Note: the PDK is modified. The flow below ran on ASAP7 with modified .lib files, in which the cells' delays, pin capacitances and power were randomly rescaled. The results are therefore not those of the original ASAP7. The other PDK files (.lef, .gds, wire RC) are unchanged.

**src/rtl/eth_frame_splitter.sv**
```systemverilog
// Ethernet II frame splitter: parses dst/src/ethertype from the replay byte bus and
// streams the payload through a small FIFO with ready/valid output and pause backpressure.
module eth_frame_splitter #(
  parameter int FIFO_DEPTH   = 16,
  parameter int PAUSE_MARGIN = 4
) (
  input  logic        CLOCK,
  input  logic        RESET_N,
  input  logic        available,
  input  logic        datavalid,
  input  logic [7:0]  data,
  output logic        pause,
  output logic        hdr_valid,
  output logic [47:0] dst_mac,
  output logic [47:0] src_mac,
  output logic [15:0] ethertype,
  output logic        out_valid,
  output logic [7:0]  out_data,
  output logic        out_last,
  input  logic        out_ready,
  output logic [15:0] frame_count,
  output logic [15:0] runt_count,
  output logic        overflow
);

  localparam int AW = $clog2(FIFO_DEPTH);
  localparam int CW = AW + 1;
  localparam logic [CW-1:0] FULL_LVL  = CW'(FIFO_DEPTH);
  localparam logic [CW-1:0] PAUSE_LVL = CW'(FIFO_DEPTH - PAUSE_MARGIN);

  typedef enum logic [1:0] {S_IDLE, S_HDR, S_PAYLOAD} state_t;

  state_t        r_state, w_state_nxt;
  logic          r_synced;
  logic [3:0]    r_idx;
  logic [103:0]  r_hdr_sh;
  logic [111:0]  w_hdr;
  logic          r_hdr_valid;
  logic [47:0]   r_dst, r_src;
  logic [15:0]   r_type, r_frame_cnt, r_runt_cnt;
  logic [7:0]    r_hold_data;
  logic          r_hold_valid, r_hold_last;
  logic [8:0]    r_mem [FIFO_DEPTH];
  logic [AW-1:0] r_wr_ptr, r_rd_ptr;
  logic [CW-1:0] r_count, w_count_nxt;
  logic          r_overflow, r_pause;

  logic       w_accept, w_eof, w_hdr_done, w_runt, w_hold_load, w_hold_flush;
  logic       w_push, w_pop, w_full, w_wr;
  logic [8:0] w_push_word;

  // Until available has been seen low after reset we may be mid-frame, so stay deaf.
  assign w_accept = datavalid && ((r_state != S_IDLE) || (available && r_synced));
  assign w_eof    = !available && (r_state != S_IDLE);
  assign w_hdr    = {r_hdr_sh, data};

  // NOTE: every signal driven here gets a default first, otherwise paths that skip an
  // assignment infer a latch.
  always_comb begin
    w_state_nxt  = r_state;
    w_hdr_done   = 1'b0;
    w_runt       = 1'b0;
    w_hold_load  = 1'b0;
    w_hold_flush = 1'b0;
    w_push       = 1'b0;
    w_push_word  = '0;
    // A frame whose last byte arrived with EOF leaves it in hold; drain it now.
    if (r_hold_valid && r_hold_last) begin
      w_push       = 1'b1;
      w_push_word  = {1'b1, r_hold_data};
      w_hold_flush = 1'b1;
    end
    case (r_state)
      S_IDLE: if (w_accept) w_state_nxt = S_HDR;
      S_HDR: begin
        if (w_accept && r_idx == 4'd13) begin
          w_hdr_done  = 1'b1;
          w_state_nxt = w_eof ? S_IDLE : S_PAYLOAD;
        end else if (w_eof) begin
          w_runt      = 1'b1;
          w_state_nxt = S_IDLE;
        end
      end
      S_PAYLOAD: begin
        if (w_accept) begin
          w_hold_load = 1'b1;
          if (r_hold_valid) begin
            w_push      = 1'b1;
            w_push_word = {1'b0, r_hold_data};
          end
        end else if (w_eof && r_hold_valid) begin
          w_push       = 1'b1;
          w_push_word  = {1'b1, r_hold_data};
          w_hold_flush = 1'b1;
        end
        if (w_eof) w_state_nxt = S_IDLE;
      end
      default: w_state_nxt = S_IDLE;
    endcase
  end

  // NOTE: sequential state uses non-blocking assignments so every register samples
  // pre-edge values regardless of statement order.
  always_ff @(posedge CLOCK or negedge RESET_N) begin
    if (!RESET_N) r_state <= S_IDLE;
    else          r_state <= w_state_nxt;
  end

  always_ff @(posedge CLOCK or negedge RESET_N) begin
    if (!RESET_N) begin
      r_synced    <= 1'b0;
      r_idx       <= '0;
      r_hdr_sh    <= '0;
      r_hdr_valid <= 1'b0;
      r_dst       <= '0;
      r_src       <= '0;
      r_type      <= '0;
      r_frame_cnt <= '0;
      r_runt_cnt  <= '0;
    end else begin
      if (!available) r_synced <= 1'b1;
      if (w_state_nxt == S_IDLE)                      r_idx <= '0;
      else if (w_accept && r_state != S_PAYLOAD)      r_idx <= r_idx + 4'd1;
      if (w_accept && r_state != S_PAYLOAD) r_hdr_sh <= {r_hdr_sh[95:0], data};
      r_hdr_valid <= w_hdr_done;
      if (w_hdr_done) begin
        r_dst       <= w_hdr[111:64];
        r_src       <= w_hdr[63:16];
        r_type      <= w_hdr[15:0];
        r_frame_cnt <= r_frame_cnt + 16'd1;
      end
      if (w_runt) r_runt_cnt <= r_runt_cnt + 16'd1;
    end
  end

  always_ff @(posedge CLOCK or negedge RESET_N) begin
    if (!RESET_N) begin
      r_hold_data  <= '0;
      r_hold_valid <= 1'b0;
      r_hold_last  <= 1'b0;
    end else if (w_hold_load) begin
      r_hold_data  <= data;
      r_hold_valid <= 1'b1;
      r_hold_last  <= w_eof;
    end else if (w_hold_flush) begin
      r_hold_valid <= 1'b0;
      r_hold_last  <= 1'b0;
    end
  end

  assign w_full = (r_count == FULL_LVL);
  assign w_pop  = out_valid && out_ready;
  assign w_wr   = w_push && (!w_full || w_pop);

  always_comb begin
    w_count_nxt = r_count;
    if (w_wr && !w_pop)      w_count_nxt = r_count + CW'(1);
    else if (!w_wr && w_pop) w_count_nxt = r_count - CW'(1);
  end

  // NOTE: storage is left unreset; pointers and count alone define what is valid.
  always_ff @(posedge CLOCK) begin
    if (w_wr) r_mem[r_wr_ptr] <= w_push_word;
  end

  always_ff @(posedge CLOCK or negedge RESET_N) begin
    if (!RESET_N) begin
      r_wr_ptr   <= '0;
      r_rd_ptr   <= '0;
      r_count    <= '0;
      r_overflow <= 1'b0;
      r_pause    <= 1'b0;
    end else begin
      if (w_wr)  r_wr_ptr <= r_wr_ptr + AW'(1);
      if (w_pop) r_rd_ptr <= r_rd_ptr + AW'(1);
      r_count <= w_count_nxt;
      r_pause <= (w_count_nxt >= PAUSE_LVL);
      if (w_push && !w_wr) r_overflow <= 1'b1;
    end
  end

  // Gate the read port so stale storage never shows while empty.
  assign out_valid   = (r_count != '0);
  assign out_data    = out_valid ? r_mem[r_rd_ptr][7:0] : 8'h00;
  assign out_last    = out_valid ? r_mem[r_rd_ptr][8]   : 1'b0;
  assign pause       = r_pause;
  assign hdr_valid   = r_hdr_valid;
  assign dst_mac     = r_dst;
  assign src_mac     = r_src;
  assign ethertype   = r_type;
  assign frame_count = r_frame_cnt;
  assign runt_count  = r_runt_cnt;
  assign overflow    = r_overflow;

endmodule

```
**config.mk**
```make
export PLATFORM = asap7
export DESIGN_NAME = eth_frame_splitter
export DESIGN_NICKNAME = d
export VERILOG_FILES = /design/src/rtl/eth_frame_splitter.sv
export SDC_FILE = /design/constraint.sdc
export NUM_CORES = 1
export LEC_CHECK = 0
export BUFFER_PORTS_ARGS = -buffer_cell BUFx2_ASAP7_75t_R
export CAP_MARGIN = 25
export CELL_PAD_IN_SITES_DETAIL_PLACEMENT = 1
export CELL_PAD_IN_SITES_GLOBAL_PLACEMENT = 2
export CORE_AREA = 1 1 32.2 24.6
export CORNER = TC
export CTS_BUF_LIST = BUFx2_ASAP7_75t_R
export DETAILED_ROUTE_END_ITERATION = 8
export DIE_AREA = 0 0 33.2 25.6
export PLACE_DENSITY_LB_ADDON = 0.25
export SYNTH_ARGS = -nofsm -noshare
export SYNTH_HDL_FRONTEND = slang
export SYNTH_SLANG_ARGS = --single-unit
export TC_NLDM_LIB_FILES = /design/modified/asap7sc7p5t_AO_RVT_TT_nldm_211120.lib /design/modified/asap7sc7p5t_INVBUF_RVT_TT_nldm_220122.lib /design/modified/asap7sc7p5t_OA_RVT_TT_nldm_211120.lib /design/modified/asap7sc7p5t_SIMPLE_RVT_TT_nldm_211120.lib /design/modified/asap7sc7p5t_SEQ_RVT_TT_nldm_220123.lib
```
**constraint.sdc**
```tcl
# times in ps, capacitances in fF
create_clock -name CLOCK -period 475 [get_ports CLOCK]
set_input_delay 118.75 -clock CLOCK [delete_from_list [all_inputs] [get_ports CLOCK]]
set_output_delay 118.75 -clock CLOCK [all_outputs]
set_load 1 [all_outputs]
```
**asap7_excerpts/config.mk**
```make
# Some lines of asap7/config.mk
# The design's config.mk overrides what is set with ?=.
export DONT_USE_CELLS          = *x1p*_ASAP7* *xp*_ASAP7*
export DONT_USE_CELLS          += SDF* ICG*
export IO_PLACER_H             ?= M4
export IO_PLACER_V             ?= M5
export PLACE_DENSITY ?= 0.60
export MIN_ROUTING_LAYER       ?= M2
export MIN_CLK_ROUTING_LAYER   ?= M4
export MAX_ROUTING_LAYER       ?= M7
```
**asap7_excerpts/tech.lef**
```lef
# Some lines of asap7/lef/asap7_tech_1x_201209.lef
LAYER M2
  TYPE ROUTING ;
  DIRECTION HORIZONTAL ;
  WIDTH 0.018 ;
  PITCH 0.045 0.036 ;
END M2
LAYER M3
  TYPE ROUTING ;
  DIRECTION VERTICAL ;
  PITCH 0.036 ;
  WIDTH 0.018 ;
END M3
LAYER M4
  TYPE ROUTING ;
  DIRECTION HORIZONTAL ;
  PITCH 0.048 ;
  WIDTH 0.024 ;
END M4
LAYER M5
  TYPE ROUTING ;
  DIRECTION VERTICAL ;
  PITCH 0.048 ;
  WIDTH 0.024 ;
END M5
LAYER M6
  TYPE ROUTING ;
  DIRECTION HORIZONTAL ;
  PITCH 0.064 ;
  WIDTH 0.032 ;
END M6
LAYER M7
  TYPE ROUTING ;
  DIRECTION VERTICAL ;
  PITCH 0.064 ;
  WIDTH 0.032 ;
  TYPE ROUTING ;
  DIRECTION VERTICAL ;
END M7
# Some lines of asap7/lef/asap7sc7p5t_28_R_1x_220121a.lef
SITE asap7sc7p5t
  CLASS CORE ;
  SIZE 0.054 BY 0.270 ;
END asap7sc7p5t
```
**asap7_excerpts/setRC.tcl**
```tcl
# Some lines of asap7/setRC.tcl
# Resistance in kohm and capacitance in fF, per um of wire. Final timing uses extracted values instead.
set_layer_rc -layer M2 -resistance 4.62311E-02 -capacitance 1.84542E-01
set_layer_rc -layer M3 -resistance 3.63251E-02 -capacitance 1.53955E-01
set_layer_rc -layer M4 -resistance 2.03083E-02 -capacitance 1.89434E-01
set_layer_rc -layer M5 -resistance 1.93005E-02 -capacitance 1.71593E-01
set_layer_rc -layer M6 -resistance 1.18619E-02 -capacitance 1.76146E-01
set_layer_rc -layer M7 -resistance 1.25311E-02 -capacitance 1.47030E-01
set_wire_rc -signal -resistance 3.23151E-02 -capacitance 1.73323E-01
set_wire_rc -clock -resistance 5.13971E-02 -capacitance 1.44549E-01
```
**asap7_excerpts/modified/cells.lib**
```liberty
/* modified .lib (not the original values) */
/* Excerpt of the modified library that the flow read. Cells: for some kinds of gate, the type with
   the most instances after synthesis. Some cells of the worst setup path after layout are included.
   Delay tables are given for some arcs of that path, cut to the rows and columns near its slews and
   loads. Further tables are examples, with their first few index points only. All files have the
   units and conditions of the first. Other cells, attributes and tables are omitted. */
/* /design/modified/asap7sc7p5t_AO_RVT_TT_nldm_211120.lib (modified) */
library (asap7sc7p5t_AO_RVT_TT_nldm_211120) {
  delay_model : table_lookup;
  capacitive_load_unit (1,ff);
  leakage_power_unit : "1pW";
  time_unit : "1ps";
  voltage_unit : "1V";
  nom_voltage : 0.7;
  lu_table_template (delay_template_7x7_x1) {
    variable_1 : input_net_transition;
    variable_2 : total_output_net_capacitance;
  }
  cell (AOI21x1_ASAP7_75t_R) {
    area : 0.11664;
    leakage_power () {
      value : 125.689;
    }
    pin (Y) {
      direction : output;
      function : "(!A1 * !B) + (!A2 * !B)";
      timing () {
        related_pin : "A1";
        timing_sense : negative_unate;
        timing_type : combinational;
        cell_rise (delay_template_7x7_x1) {
          index_1 ("5, 10");
          index_2 ("0.36, 0.72");
          values ( \
            "8.30623, 9.8596", \
            "9.57409, 11.1127" \
          );
        }
      }
    }
    pin (A1) {
      direction : input;
      capacitance : 1.3239;
    }
    pin (A2) {
      direction : input;
      capacitance : 1.14631;
    }
    pin (B) {
      direction : input;
      capacitance : 1.3499;
    }
  }
}
/* /design/modified/asap7sc7p5t_INVBUF_RVT_TT_nldm_220122.lib (modified) */
library (asap7sc7p5t_INVBUF_RVT_TT_nldm_211120) {
  lu_table_template (delay_template_7x7_x1) {
    variable_1 : input_net_transition;
    variable_2 : total_output_net_capacitance;
  }
  cell (BUFx2_ASAP7_75t_R) {
    area : 0.0729;
    leakage_power () {
      value : 184.175;
    }
    pin (Y) {
      direction : output;
      function : "A";
    }
    pin (A) {
      direction : input;
      capacitance : 0.614421;
    }
  }
  cell (BUFx6f_ASAP7_75t_R) {
    area : 0.1458;
    pin (Y) {
      direction : output;
      function : "A";
      timing () {
        related_pin : "A";
        timing_sense : positive_unate;
        timing_type : combinational;
        cell_fall (delay_template_7x7_x1) {
          index_1 ("20, 40");
          index_2 ("2.88, 5.76, 11.52, 23.04");
          values ( \
            "25.9377, 28.6443, 33.241, 41.4217", \
            "33.2739, 36.1148, 40.8712, 49.119" \
          );
        }
      }
    }
    pin (A) {
      direction : input;
      capacitance : 1.3833;
    }
  }
  cell (INVx1_ASAP7_75t_R) {
    area : 0.04374;
    leakage_power () {
      value : 55.2515;
    }
    pin (Y) {
      direction : output;
      function : "!A";
    }
    pin (A) {
      direction : input;
      capacitance : 0.638526;
    }
  }
  cell (INVx2_ASAP7_75t_R) {
    area : 0.05832;
    pin (Y) {
      direction : output;
      function : "!A";
      timing () {
        related_pin : "A";
        timing_sense : negative_unate;
        timing_type : combinational;
        cell_fall (delay_template_7x7_x1) {
          index_1 ("40, 80");
          index_2 ("1.44, 2.88, 5.76");
          values ( \
            "20.6637, 28.3305, 39.7397", \
            "26.9606, 37.566, 53.5304" \
          );
        }
      }
    }
    pin (A) {
      direction : input;
      capacitance : 1.22859;
    }
  }
}
/* /design/modified/asap7sc7p5t_OA_RVT_TT_nldm_211120.lib (modified) */
library (asap7sc7p5t_OA_RVT_TT_nldm_211120) {
  lu_table_template (delay_template_7x7_x1) {
    variable_1 : input_net_transition;
    variable_2 : total_output_net_capacitance;
  }
  power_lut_template (power_template_7x7_x1) {
    variable_1 : input_transition_time;
    variable_2 : total_output_net_capacitance;
  }
  cell (OA21x2_ASAP7_75t_R) {
    area : 0.10206;
    leakage_power () {
      value : 138.701;
    }
    pin (Y) {
      direction : output;
      function : "(A1 * B) + (A2 * B)";
      timing () {
        related_pin : "A2";
        timing_sense : positive_unate;
        timing_type : combinational;
        cell_fall (delay_template_7x7_x1) {
          index_1 ("10, 20, 40");
          index_2 ("1.44, 2.88");
          values ( \
            "34.9068, 39.7224", \
            "39.2861, 44.1", \
            "47.652, 52.4936" \
          );
        }
      }
      internal_power () {
        related_pin : "B";
        when : "(!A1 * A2)";
        rise_power (power_template_7x7_x1) {
          index_1 ("5, 10");
          index_2 ("1.44, 2.88, 5.76");
          values ( \
            "0.269462, 0.282484, 0.295695", \
            "0.263718, 0.276347, 0.289896" \
          );
        }
      }
    }
    pin (A1) {
      direction : input;
      capacitance : 0.538043;
    }
    pin (A2) {
      direction : input;
      capacitance : 0.567344;
    }
    pin (B) {
      direction : input;
      capacitance : 0.555474;
    }
  }
}
/* /design/modified/asap7sc7p5t_SIMPLE_RVT_TT_nldm_211120.lib (modified) */
library (asap7sc7p5t_SIMPLE_RVT_TT_nldm_211120) {
  lu_table_template (delay_template_7x7_x1) {
    variable_1 : input_net_transition;
    variable_2 : total_output_net_capacitance;
  }
  power_lut_template (power_template_7x7_x1) {
    variable_1 : input_transition_time;
    variable_2 : total_output_net_capacitance;
  }
  cell (AND2x2_ASAP7_75t_R) {
    area : 0.08748;
    leakage_power () {
      value : 149.786;
    }
    pin (Y) {
      direction : output;
      function : "(A * B)";
    }
    pin (A) {
      direction : input;
      capacitance : 0.425327;
    }
    pin (B) {
      direction : input;
      capacitance : 0.463163;
    }
  }
  cell (AND3x1_ASAP7_75t_R) {
    area : 0.08748;
    pin (Y) {
      direction : output;
      function : "(A * B * C)";
      timing () {
        related_pin : "C";
        timing_sense : positive_unate;
        timing_type : combinational;
        cell_fall (delay_template_7x7_x1) {
          index_1 ("5, 10, 20");
          index_2 ("0.72, 1.44");
          values ( \
            "24.3547, 28.6763", \
            "27.2957, 31.6021", \
            "32.7874, 37.0811" \
          );
        }
      }
    }
    pin (A) {
      direction : input;
      capacitance : 0.518984;
    }
    pin (B) {
      direction : input;
      capacitance : 0.486653;
    }
    pin (C) {
      direction : input;
      capacitance : 0.486015;
    }
  }
  cell (NAND2x1_ASAP7_75t_R) {
    area : 0.08748;
    leakage_power () {
      value : 72.9884;
    }
    pin (Y) {
      direction : output;
      function : "(!A) + (!B)";
      timing () {
        related_pin : "A";
        timing_sense : negative_unate;
        timing_type : combinational;
        cell_rise (delay_template_7x7_x1) {
          index_1 ("5, 10, 20");
          index_2 ("0.72, 1.44");
          values ( \
            "10.6884, 13.7415", \
            "12.4553, 15.6086", \
            "16.2232, 19.3171" \
          );
        }
      }
      internal_power () {
        related_pin : "B";
        rise_power (power_template_7x7_x1) {
          index_1 ("5, 10, 20");
          index_2 ("0.72, 1.44, 2.88");
          values ( \
            "0.275331, 0.286283, 0.295154", \
            "0.264499, 0.27308, 0.283006", \
            "0.253784, 0.260313, 0.270203" \
          );
        }
      }
    }
    pin (A) {
      direction : input;
      capacitance : 1.19812;
    }
    pin (B) {
      direction : input;
      capacitance : 1.1983;
    }
  }
  cell (NOR2x1_ASAP7_75t_R) {
    area : 0.08748;
    leakage_power () {
      value : 61.5471;
    }
    pin (Y) {
      direction : output;
      function : "(!A * !B)";
      timing () {
        related_pin : "A";
        timing_sense : negative_unate;
        timing_type : combinational;
        cell_rise (delay_template_7x7_x1) {
          index_1 ("5, 10, 20");
          index_2 ("0.72, 1.44");
          values ( \
            "8.73638, 11.3774", \
            "10.1517, 12.8136", \
            "12.3989, 15.3609" \
          );
        }
      }
    }
    pin (A) {
      direction : input;
      capacitance : 0.941278;
    }
    pin (B) {
      direction : input;
      capacitance : 0.956149;
    }
  }
  cell (OR3x1_ASAP7_75t_R) {
    area : 0.08748;
    leakage_power () {
      value : 97.7986;
    }
    pin (Y) {
      direction : output;
      function : "(A) + (B) + (C)";
      timing () {
        related_pin : "B";
        timing_sense : positive_unate;
        timing_type : combinational;
        cell_fall (delay_template_7x7_x1) {
          index_1 ("5, 10, 20");
          index_2 ("0.72, 1.44, 2.88");
          values ( \
            "32.3676, 36.6145, 43.5975", \
            "33.7133, 37.9443, 44.9509", \
            "36.54, 40.7728, 47.7754" \
          );
        }
      }
    }
    pin (A) {
      direction : input;
      capacitance : 0.473207;
    }
    pin (B) {
      direction : input;
      capacitance : 0.44245;
    }
    pin (C) {
      direction : input;
      capacitance : 0.442678;
    }
  }
  cell (TIEHIx1_ASAP7_75t_R) {
    area : 0.04374;
    leakage_power () {
      value : 1.0522;
    }
    pin (H) {
      direction : output;
      function : "1";
    }
  }
  cell (XNOR2x2_ASAP7_75t_R) {
    area : 0.16038;
    leakage_power () {
      value : 156.114;
    }
    pin (Y) {
      direction : output;
      function : "(A * B) + (!A * !B)";
      timing () {
        related_pin : "A";
        timing_sense : positive_unate;
        timing_type : combinational;
        when : "B";
        cell_rise (delay_template_7x7_x1) {
          index_1 ("5, 10");
          index_2 ("1.44, 2.88");
          values ( \
            "21.4503, 25.0704", \
            "22.5813, 26.2009" \
          );
        }
      }
    }
    pin (A) {
      direction : input;
      capacitance : 0.885116;
    }
    pin (B) {
      direction : input;
      capacitance : 0.855717;
    }
  }
}
/* /design/modified/asap7sc7p5t_SEQ_RVT_TT_nldm_220123.lib (modified) */
library (asap7sc7p5t_SEQ_RVT_TT_nldm_220123) {
  lu_table_template (delay_template_7x7) {
    variable_1 : input_net_transition;
    variable_2 : total_output_net_capacitance;
  }
  power_lut_template (passive_power_template_7x1) {
    variable_1 : input_transition_time;
  }
  cell (DFFASRHQNx1_ASAP7_75t_R) {
    area : 0.37908;
    leakage_power () {
      value : 366.465;
    }
    pin (QN) {
      direction : output;
      function : "IQN";
      timing () {
        related_pin : "CLK";
        timing_sense : non_unate;
        timing_type : rising_edge;
        cell_rise (delay_template_7x7) {
          index_1 ("20, 40");
          index_2 ("1.44, 2.88");
          values ( \
            "89.274, 101.636", \
            "97.3407, 109.719" \
          );
        }
      }
    }
    pin (CLK) {
      direction : input;
      capacitance : 0.430496;
      internal_power () {
        when : "(!D * !RESETN * !SETN * !QN)";
        rise_power (passive_power_template_7x1) {
          index_1 ("5, 10, 20");
          values ( \
            "0.3845, 0.380316, 0.373288" \
          );
        }
      }
    }
    pin (D) {
      direction : input;
      capacitance : 0.522361;
    }
    pin (RESETN) {
      direction : input;
      capacitance : 0.688005;
    }
    pin (SETN) {
      direction : input;
      capacitance : 1.00389;
    }
    ff (IQN,IQNN) {
      clear : "!SETN";
      clocked_on : "CLK";
      next_state : "!D";
      preset : "!RESETN";
    }
  }
}
```
# results with the modified .lib
# After elaboration in Yosys (flattened, before gate mapping)
# Memory sizes are Yosys's and may differ from the RTL's.
# Cells that the tools add are included.
# word_totals
out_inout_bits,157
ramBits,144
word_cells,91
ff_bits,281
input_bits,13
n_memories,1
# classes
muxes,35
order_cmp,1
add_sub_neg,7
eq_ne,5
reduce_logical,24
# memory_table
memory,depth,word_bits,rd,rd_ports_with_merged_regs,wr,line_no,text
r_mem,16,9,1,0,1,43,logic [8:0] r_mem [FIFO_DEPTH];
# op_table
cell,n
$mux 9,5
$add 16x1->16 const B,2
$mux 1,20
$add 4x1->4 const B,3
$logic_and 1x1->1,12
$mux 5,2
$mux 2,4
$mux 4,2
$mux 8,1
$pmux 2 s3,1
$reduce_bool 2->1,3
$add 5x1->5 const B,1
$eq 5x5->1 const B,1
$ge 5x4->1 const B,1
$reduce_bool 5->1,1
$sub 5x1->5 const B,1
$eq 4x4->1 const B,1
$logic_not 1->1,4
$logic_not 2->1,2
$eq 2x1->1 const B,1
$eq 2x2->1 const B,1
$logic_or 1x1->1,2
$ne 2x2->1 const B,1

# Depth between registers and ports, before layout
# depth
ltp_word,12
depth_mapped,10
mapped_depth_nobuf,6

# Worst setup path after synthesis
# No wires, ideal clock.
# synth_path
path_type,register to output
start,register r_rd_ptr[0]
end,output port out_data[5]
path_stages_with_launch,8
arrival_ps,351.5
setup_slack_ps,4.7
required_time_ps,356.2
n_path_buf,2
cell_sequence,DFFASRHQNx1 > BUFx2 > BUFx2 > NAND2x1 > OA211x2 > OR3x1 > AND3x1 > OA21x2
# synth_via
elab_chain_cells,2
# synth_lines
item,line_no,text
"start, declared",44,"logic [AW-1:0] r_wr_ptr, r_rd_ptr;"
"start signal, assigned",175,if (w_pop) r_rd_ptr <= r_rd_ptr + AW'(1);
$mem_v2 16x9,n/a,
$mux 8,184,assign out_data = out_valid ? r_mem[r_rd_ptr][7:0] : 8'h00;
"end, declared",18,"output logic [7:0] out_data,"
# Every way passes these cells.

# Worst setup path in the final report
# layout_path
start,register r_rd_ptr[1]
end,output port out_data[3]
# Same word-level chain as after synthesis.

# The excerpt's cells in the synthesized netlist
# synth_cell_usage
lib_cell,n,area_um2
NAND2x1,333,29.131
DFFASRHQNx1,281,106.521
OA21x2,261,26.638
INVx1,233,10.191
AND2x2,114,9.973
AOI21x1,96,11.197
BUFx2,83,6.051
OR3x1,59,5.161
XNOR2x2,36,5.774
NOR2x1,32,2.799
AND3x1,23,2.012
BUFx6f,17,2.479
INVx2,3,0.175
TIEHIx1,1,0.044
types not in the excerpt (24),337,63.336
total,1909,281.481

# Slew, load and delay along the final worst setup path
# Loads are pin plus wire capacitance. Wire resistance can move a delay away from a plain table lookup.
# layout_path_start
path_type,register to output
launch_clk_at_ps,146.6
# layout_arcs
lib_cell,pins,edges,input_wire_delay_ps,in_slew_ps,fanout,load_cap_fF,arc_delay_ps
DFFASRHQNx1,CLK -> QN,rise -> rise,0.0,34.9,2,2.75,106.5
INVx2,A -> Y,rise -> fall,0.2,55.8,2,2.29,28.3
BUFx6f,A -> Y,fall -> fall,0.1,32.7,21,14.74,39.0
BUFx6f,A -> Y,fall -> fall,1.2,29.4,4,2.28,28.8
OA211x2,C -> Y,fall -> fall,0.1,9.5,1,0.57,50.1
OR3x1,B -> Y,fall -> fall,0.1,17.4,1,0.73,35.8
AND3x1,C -> Y,fall -> fall,0.1,15.1,1,0.61,29.4
OA21x2,A2 -> Y,fall -> fall,0.0,16.6,1,1.07,36.5
BUFx3,A -> Y,fall -> fall,0.1,13.9,1,1.13,23.5
# layout_path_end
arrival_ps,526.5
required_time_ps,356.2
setup_slack_ps,-170.2

# results with the modified .lib
==> results by group <==
Outcome
  – Outcome: finished with violations
  – Failing checks: negative setup slack

Critical path
  – Crit path arrival time: 526 ps
  – Critical path peak fanout: 21
  – Crit path cell chain: INVx2 -> BUFx6f -> BUFx6f -> OA211x2 -> OR3x1 -> AND3x1 -> OA21x2 -> BUFx3
  – Crit-path max cell delay: 106 ps
  – Critical path class: flop to output port
  – Crit path required time: 356 ps
  – CP max stage cell: DFFASRHQNx1
  – Most used cell, CP: BUFx6f
  – Crit start category: flop
  – Crit-path leading delay family: buffers and inverters
  – Bufs and invs on worst path: 4
  – CP endpoint kind: output port

Synth
  – Simple-gate portion of the synthesized area: 19.10%
  – Post-synthesis xor/xnor area fraction: 2.341%
  – Synthesized-area fraction occupied by adder cells: 0%
  – Complex-gate fraction of the synthesized area: 18.22%
  – Largest family of logic cells by synthesized area: simple AND/OR/NAND/NOR gates
  – Post-synthesis cell area: 281.5 µm²
  – Number of synthesized register bits: 425
  – Mean post-synth cell area: 0.1474 µm²
  – Primary FF master, synth: DFFASRHQNx1
  – Synth async-reset ratio: 66.12%
  – Mapped Cells: 1909
  – YS warnings: 1
  – Sequential element share of the synthesized area: 52.76%
  – Unique masters post-synth: 38

STA
  – Final period util: 135.8%
  – Fmax: 1550 MHz
  – Slew @ Worst Pin: 175.0 ps
  – Final slew viol count: 0
  – RSZ-0062 raised after global routing: yes
  – Final min period: 645.2 ps
  – Final hold violations: 0
  – Worst Hold Slack: 30.37 ps
  – Slew margin rel.: 45.31%
  – Final WS setup: -170.2 ps
  – Final setup vio count: 10
  – Worst-case clock skew: 15.01 ps

Drt
  – Routed wire per std cell: 2.288 µm
  – # DRC: 0
  – DRT antenna net count: 0
  – Routed wire length: 6174 µm
  – Drt first-iter violations: 465
  – Via Count: 18.39k
  – Mean number of vias per cell: 6.815
  – TritonRoute pass-1 iters: 4

Power
  – Combinational power share: 27.5%
  – Sw Ratio: 27.81%
  – Reg power frac: 55.5%
  – Switch Pwr: 0.9090 mW
  – P_leak: 284.3 nW
  – Power Dens Cells: 10030 nW/µm²
  – Clk pwr share: 17.0%
  – Internal power: 2.359 mW
  – VDD IR max: 3348 µV

Floorplanning
  – Initial Util: 38.46%
  – CORE AREA: 731.9 µm²
  – Die Wd: 33.20 µm
  – Site row count: 87
  – I/O Pins: 170
  – Die Ht: 25.60 µm
  – Die area: 849.9 µm²

CTS
  – H-tree lvl count: 3
  – Maximum clock path buffer count: 3
  – # clock sinks: 425
  – Root Buffer: BUFx2
  – Clock Latency Late Sink: 148 ps
  – Clock transition at the registers of the reported paths: 35 ps
  – CTS tree: done
  – CTS buffer count: 67

Place
  – DP HPWL: 4107 µm
  – Port-buffer cells: 169
  – Placed cells: 2534
  – RD Place Congestion: 0.5536

Cells and area
  – Post-Layout Cell Count: 2698
  – Layout cell share with drive strength beyond 1: 37.06%
  – Antenna cells: 0
  – Filler cell count: 4559
  – NumNets Final: 2449
  – P&R area growth vs syn: 15.82%

Global routing
  – Vias in the first global route: 17.42k
  – First-pass GRT wire length: 9469 µm
  – Overflow after GRT: 0
  – Total GRT Usage: 8.671%
  – Largest net degree at the start of global routing: 59

Job
  – Maxcap violations: 0

Min path
  – Hold Path Class: input pin to flop
[path summary, 6_finish.rpt]
path | from | to | slack, ps | cells past startpoint
setup reg to reg | r_idx[1] | frame_count[7] | 9 | 7
hold / removal | out_ready | overflow | 30 | 5
max in group asynchronous | RESET_N | r_hdr_sh[18] | 295 | 5
min in group asynchronous | RESET_N | r_hdr_sh[99] | 36 | 4
hold reg to reg | r_synced | r_synced | 81 | 1
setup / recovery | r_rd_ptr[1] | out_data[3] | -170 | 8
[kinds of logic (layout without fill, tap and decap cells)]
logic type | after synthesis | after routing
DFF | 425 | 425
buffers and inverters | 363 | 654
other | 1 | 281
xor gates and xnor gates | 41 | 41
and+or+nand+nor | 604 | 604
AOI/OAI and AO/OA | 475 | 475
[synthesized netlist by cell type (all sizes together) (2+ instances only)]
master	count	area [µm²]
NAND3	2	0.3208
OA21	261	26.64
OAI21	6	0.6998
NAND2	333	29.13
DFFHQN	144	41.99
NOR3	2	0.3208
AOI211	2	0.3499
AND4	4	0.4228
AO21	31	2.712
AND2	114	9.973
OR4	18	1.837
AND3	24	2.114
OA211	73	8.515
OR2	6	0.5249
INV	237	10.45
AOI21	96	11.20
DFFASRHQN	281	106.5
OR5	9	1.050
OR3	59	5.161
BUF	126	10.83
XOR2	4	0.6415
AOI221	2	0.4082
XNOR2	37	5.949
NOR2	32	2.799
[worst min-delay path, stage by stage]
cell and delay, ps:
BUFx2 18, BUFx2 23, NOR2x1 11, NAND2x1 17, OAI21x1 15
[cell type report]
| cell class | count | area, µm² | area share [%] |
|---|---|---|---|
| flip-flops and latches | 425 | 148.5 | 45.55 |
| clock inverters | 14 | 0.7436 | 0.2281 |
| well taps | 218 | 6.357 | 1.950 |
| repair inverters | 2 | 0.2333 | 0.07156 |
| repair buffers | 302 | 28.29 | 8.676 |
| tie cells | 281 | 12.29 | 3.770 |
| multi-input cells | 1120 | 111.7 | 34.27 |
| inverters | 237 | 10.66 | 3.269 |
| clock buffers | 99 | 7.217 | 2.214 |
[through the flow]
stage	area (µm²)	TNS [ps]	worst slack [ps]	power, mW	utilization [%]
finish	326.0	-1533	-170.2	3.268	44.54
floorplan	293.7	0	4.745	2.538	-
detailed placement	312.9	-89.96	-12.73	2.736	42.76
global route	326.0	-1916	-205.7	3.381	44.54
global placement	312.9	-71.45	-10.71	2.725	42.76
CTS	323.7	-1681	-183.0	3.277	44.23
[repair_timing]
action                                 CTS  global route
pin swaps                                1             3
setup endpoints to repair               23            59
endpoints found under the hold margin  102            11
cloned                                   1             2
setup buffers                            7            16
hold buffers                            21             4
[routing by layer]
layer | routed length (µm) | GRT usage, % | vias up
M1 | - | - | 6896
M3 | 2886 | 16.44 | 712
M7 | 0 | 0 | -
M2 | 2659 | 21.46 | 10550
M4 | 394 | 2.318 | 230
M6 | 0 | 0 | 0
M5 | 233 | 2.435 | 0
[state kept, by name, summed over array words and instances (netlist names), 2 cells and up]
register / flops
r_mem: 144
ethertype: 16
r_hdr_sh: 104
frame_count: 16
dst_mac: 48
runt_count: 16
r_idx: 4
r_state: 2
r_wr_ptr: 4
r_count: 5
r_rd_ptr: 4
src_mac: 48
r_hold_data: 8
[power groups by stage]
stage               clock (mW)  sequential (mW)  combinational (mW)
floorplan                    0             1.84               0.696
finish                   0.556             1.81               0.900
global placement             0             1.87               0.859
detailed placement           0             1.87               0.869
global route             0.614             1.82               0.942
CTS                      0.574             1.81               0.890
[cells in the final DEF (no fill, tap or decap), drive strengths merged, types with 37 or more instances in the layout]
master       n
AND2       114
AOI21       96
BUF        401
DFFASRHQN  281
DFFHQN     144
INV        253
NAND2      333
OA21       261
OA211       73
OR3         59
TIEHI      281
XNOR2       37
Power figures use the tool's default switching activity.
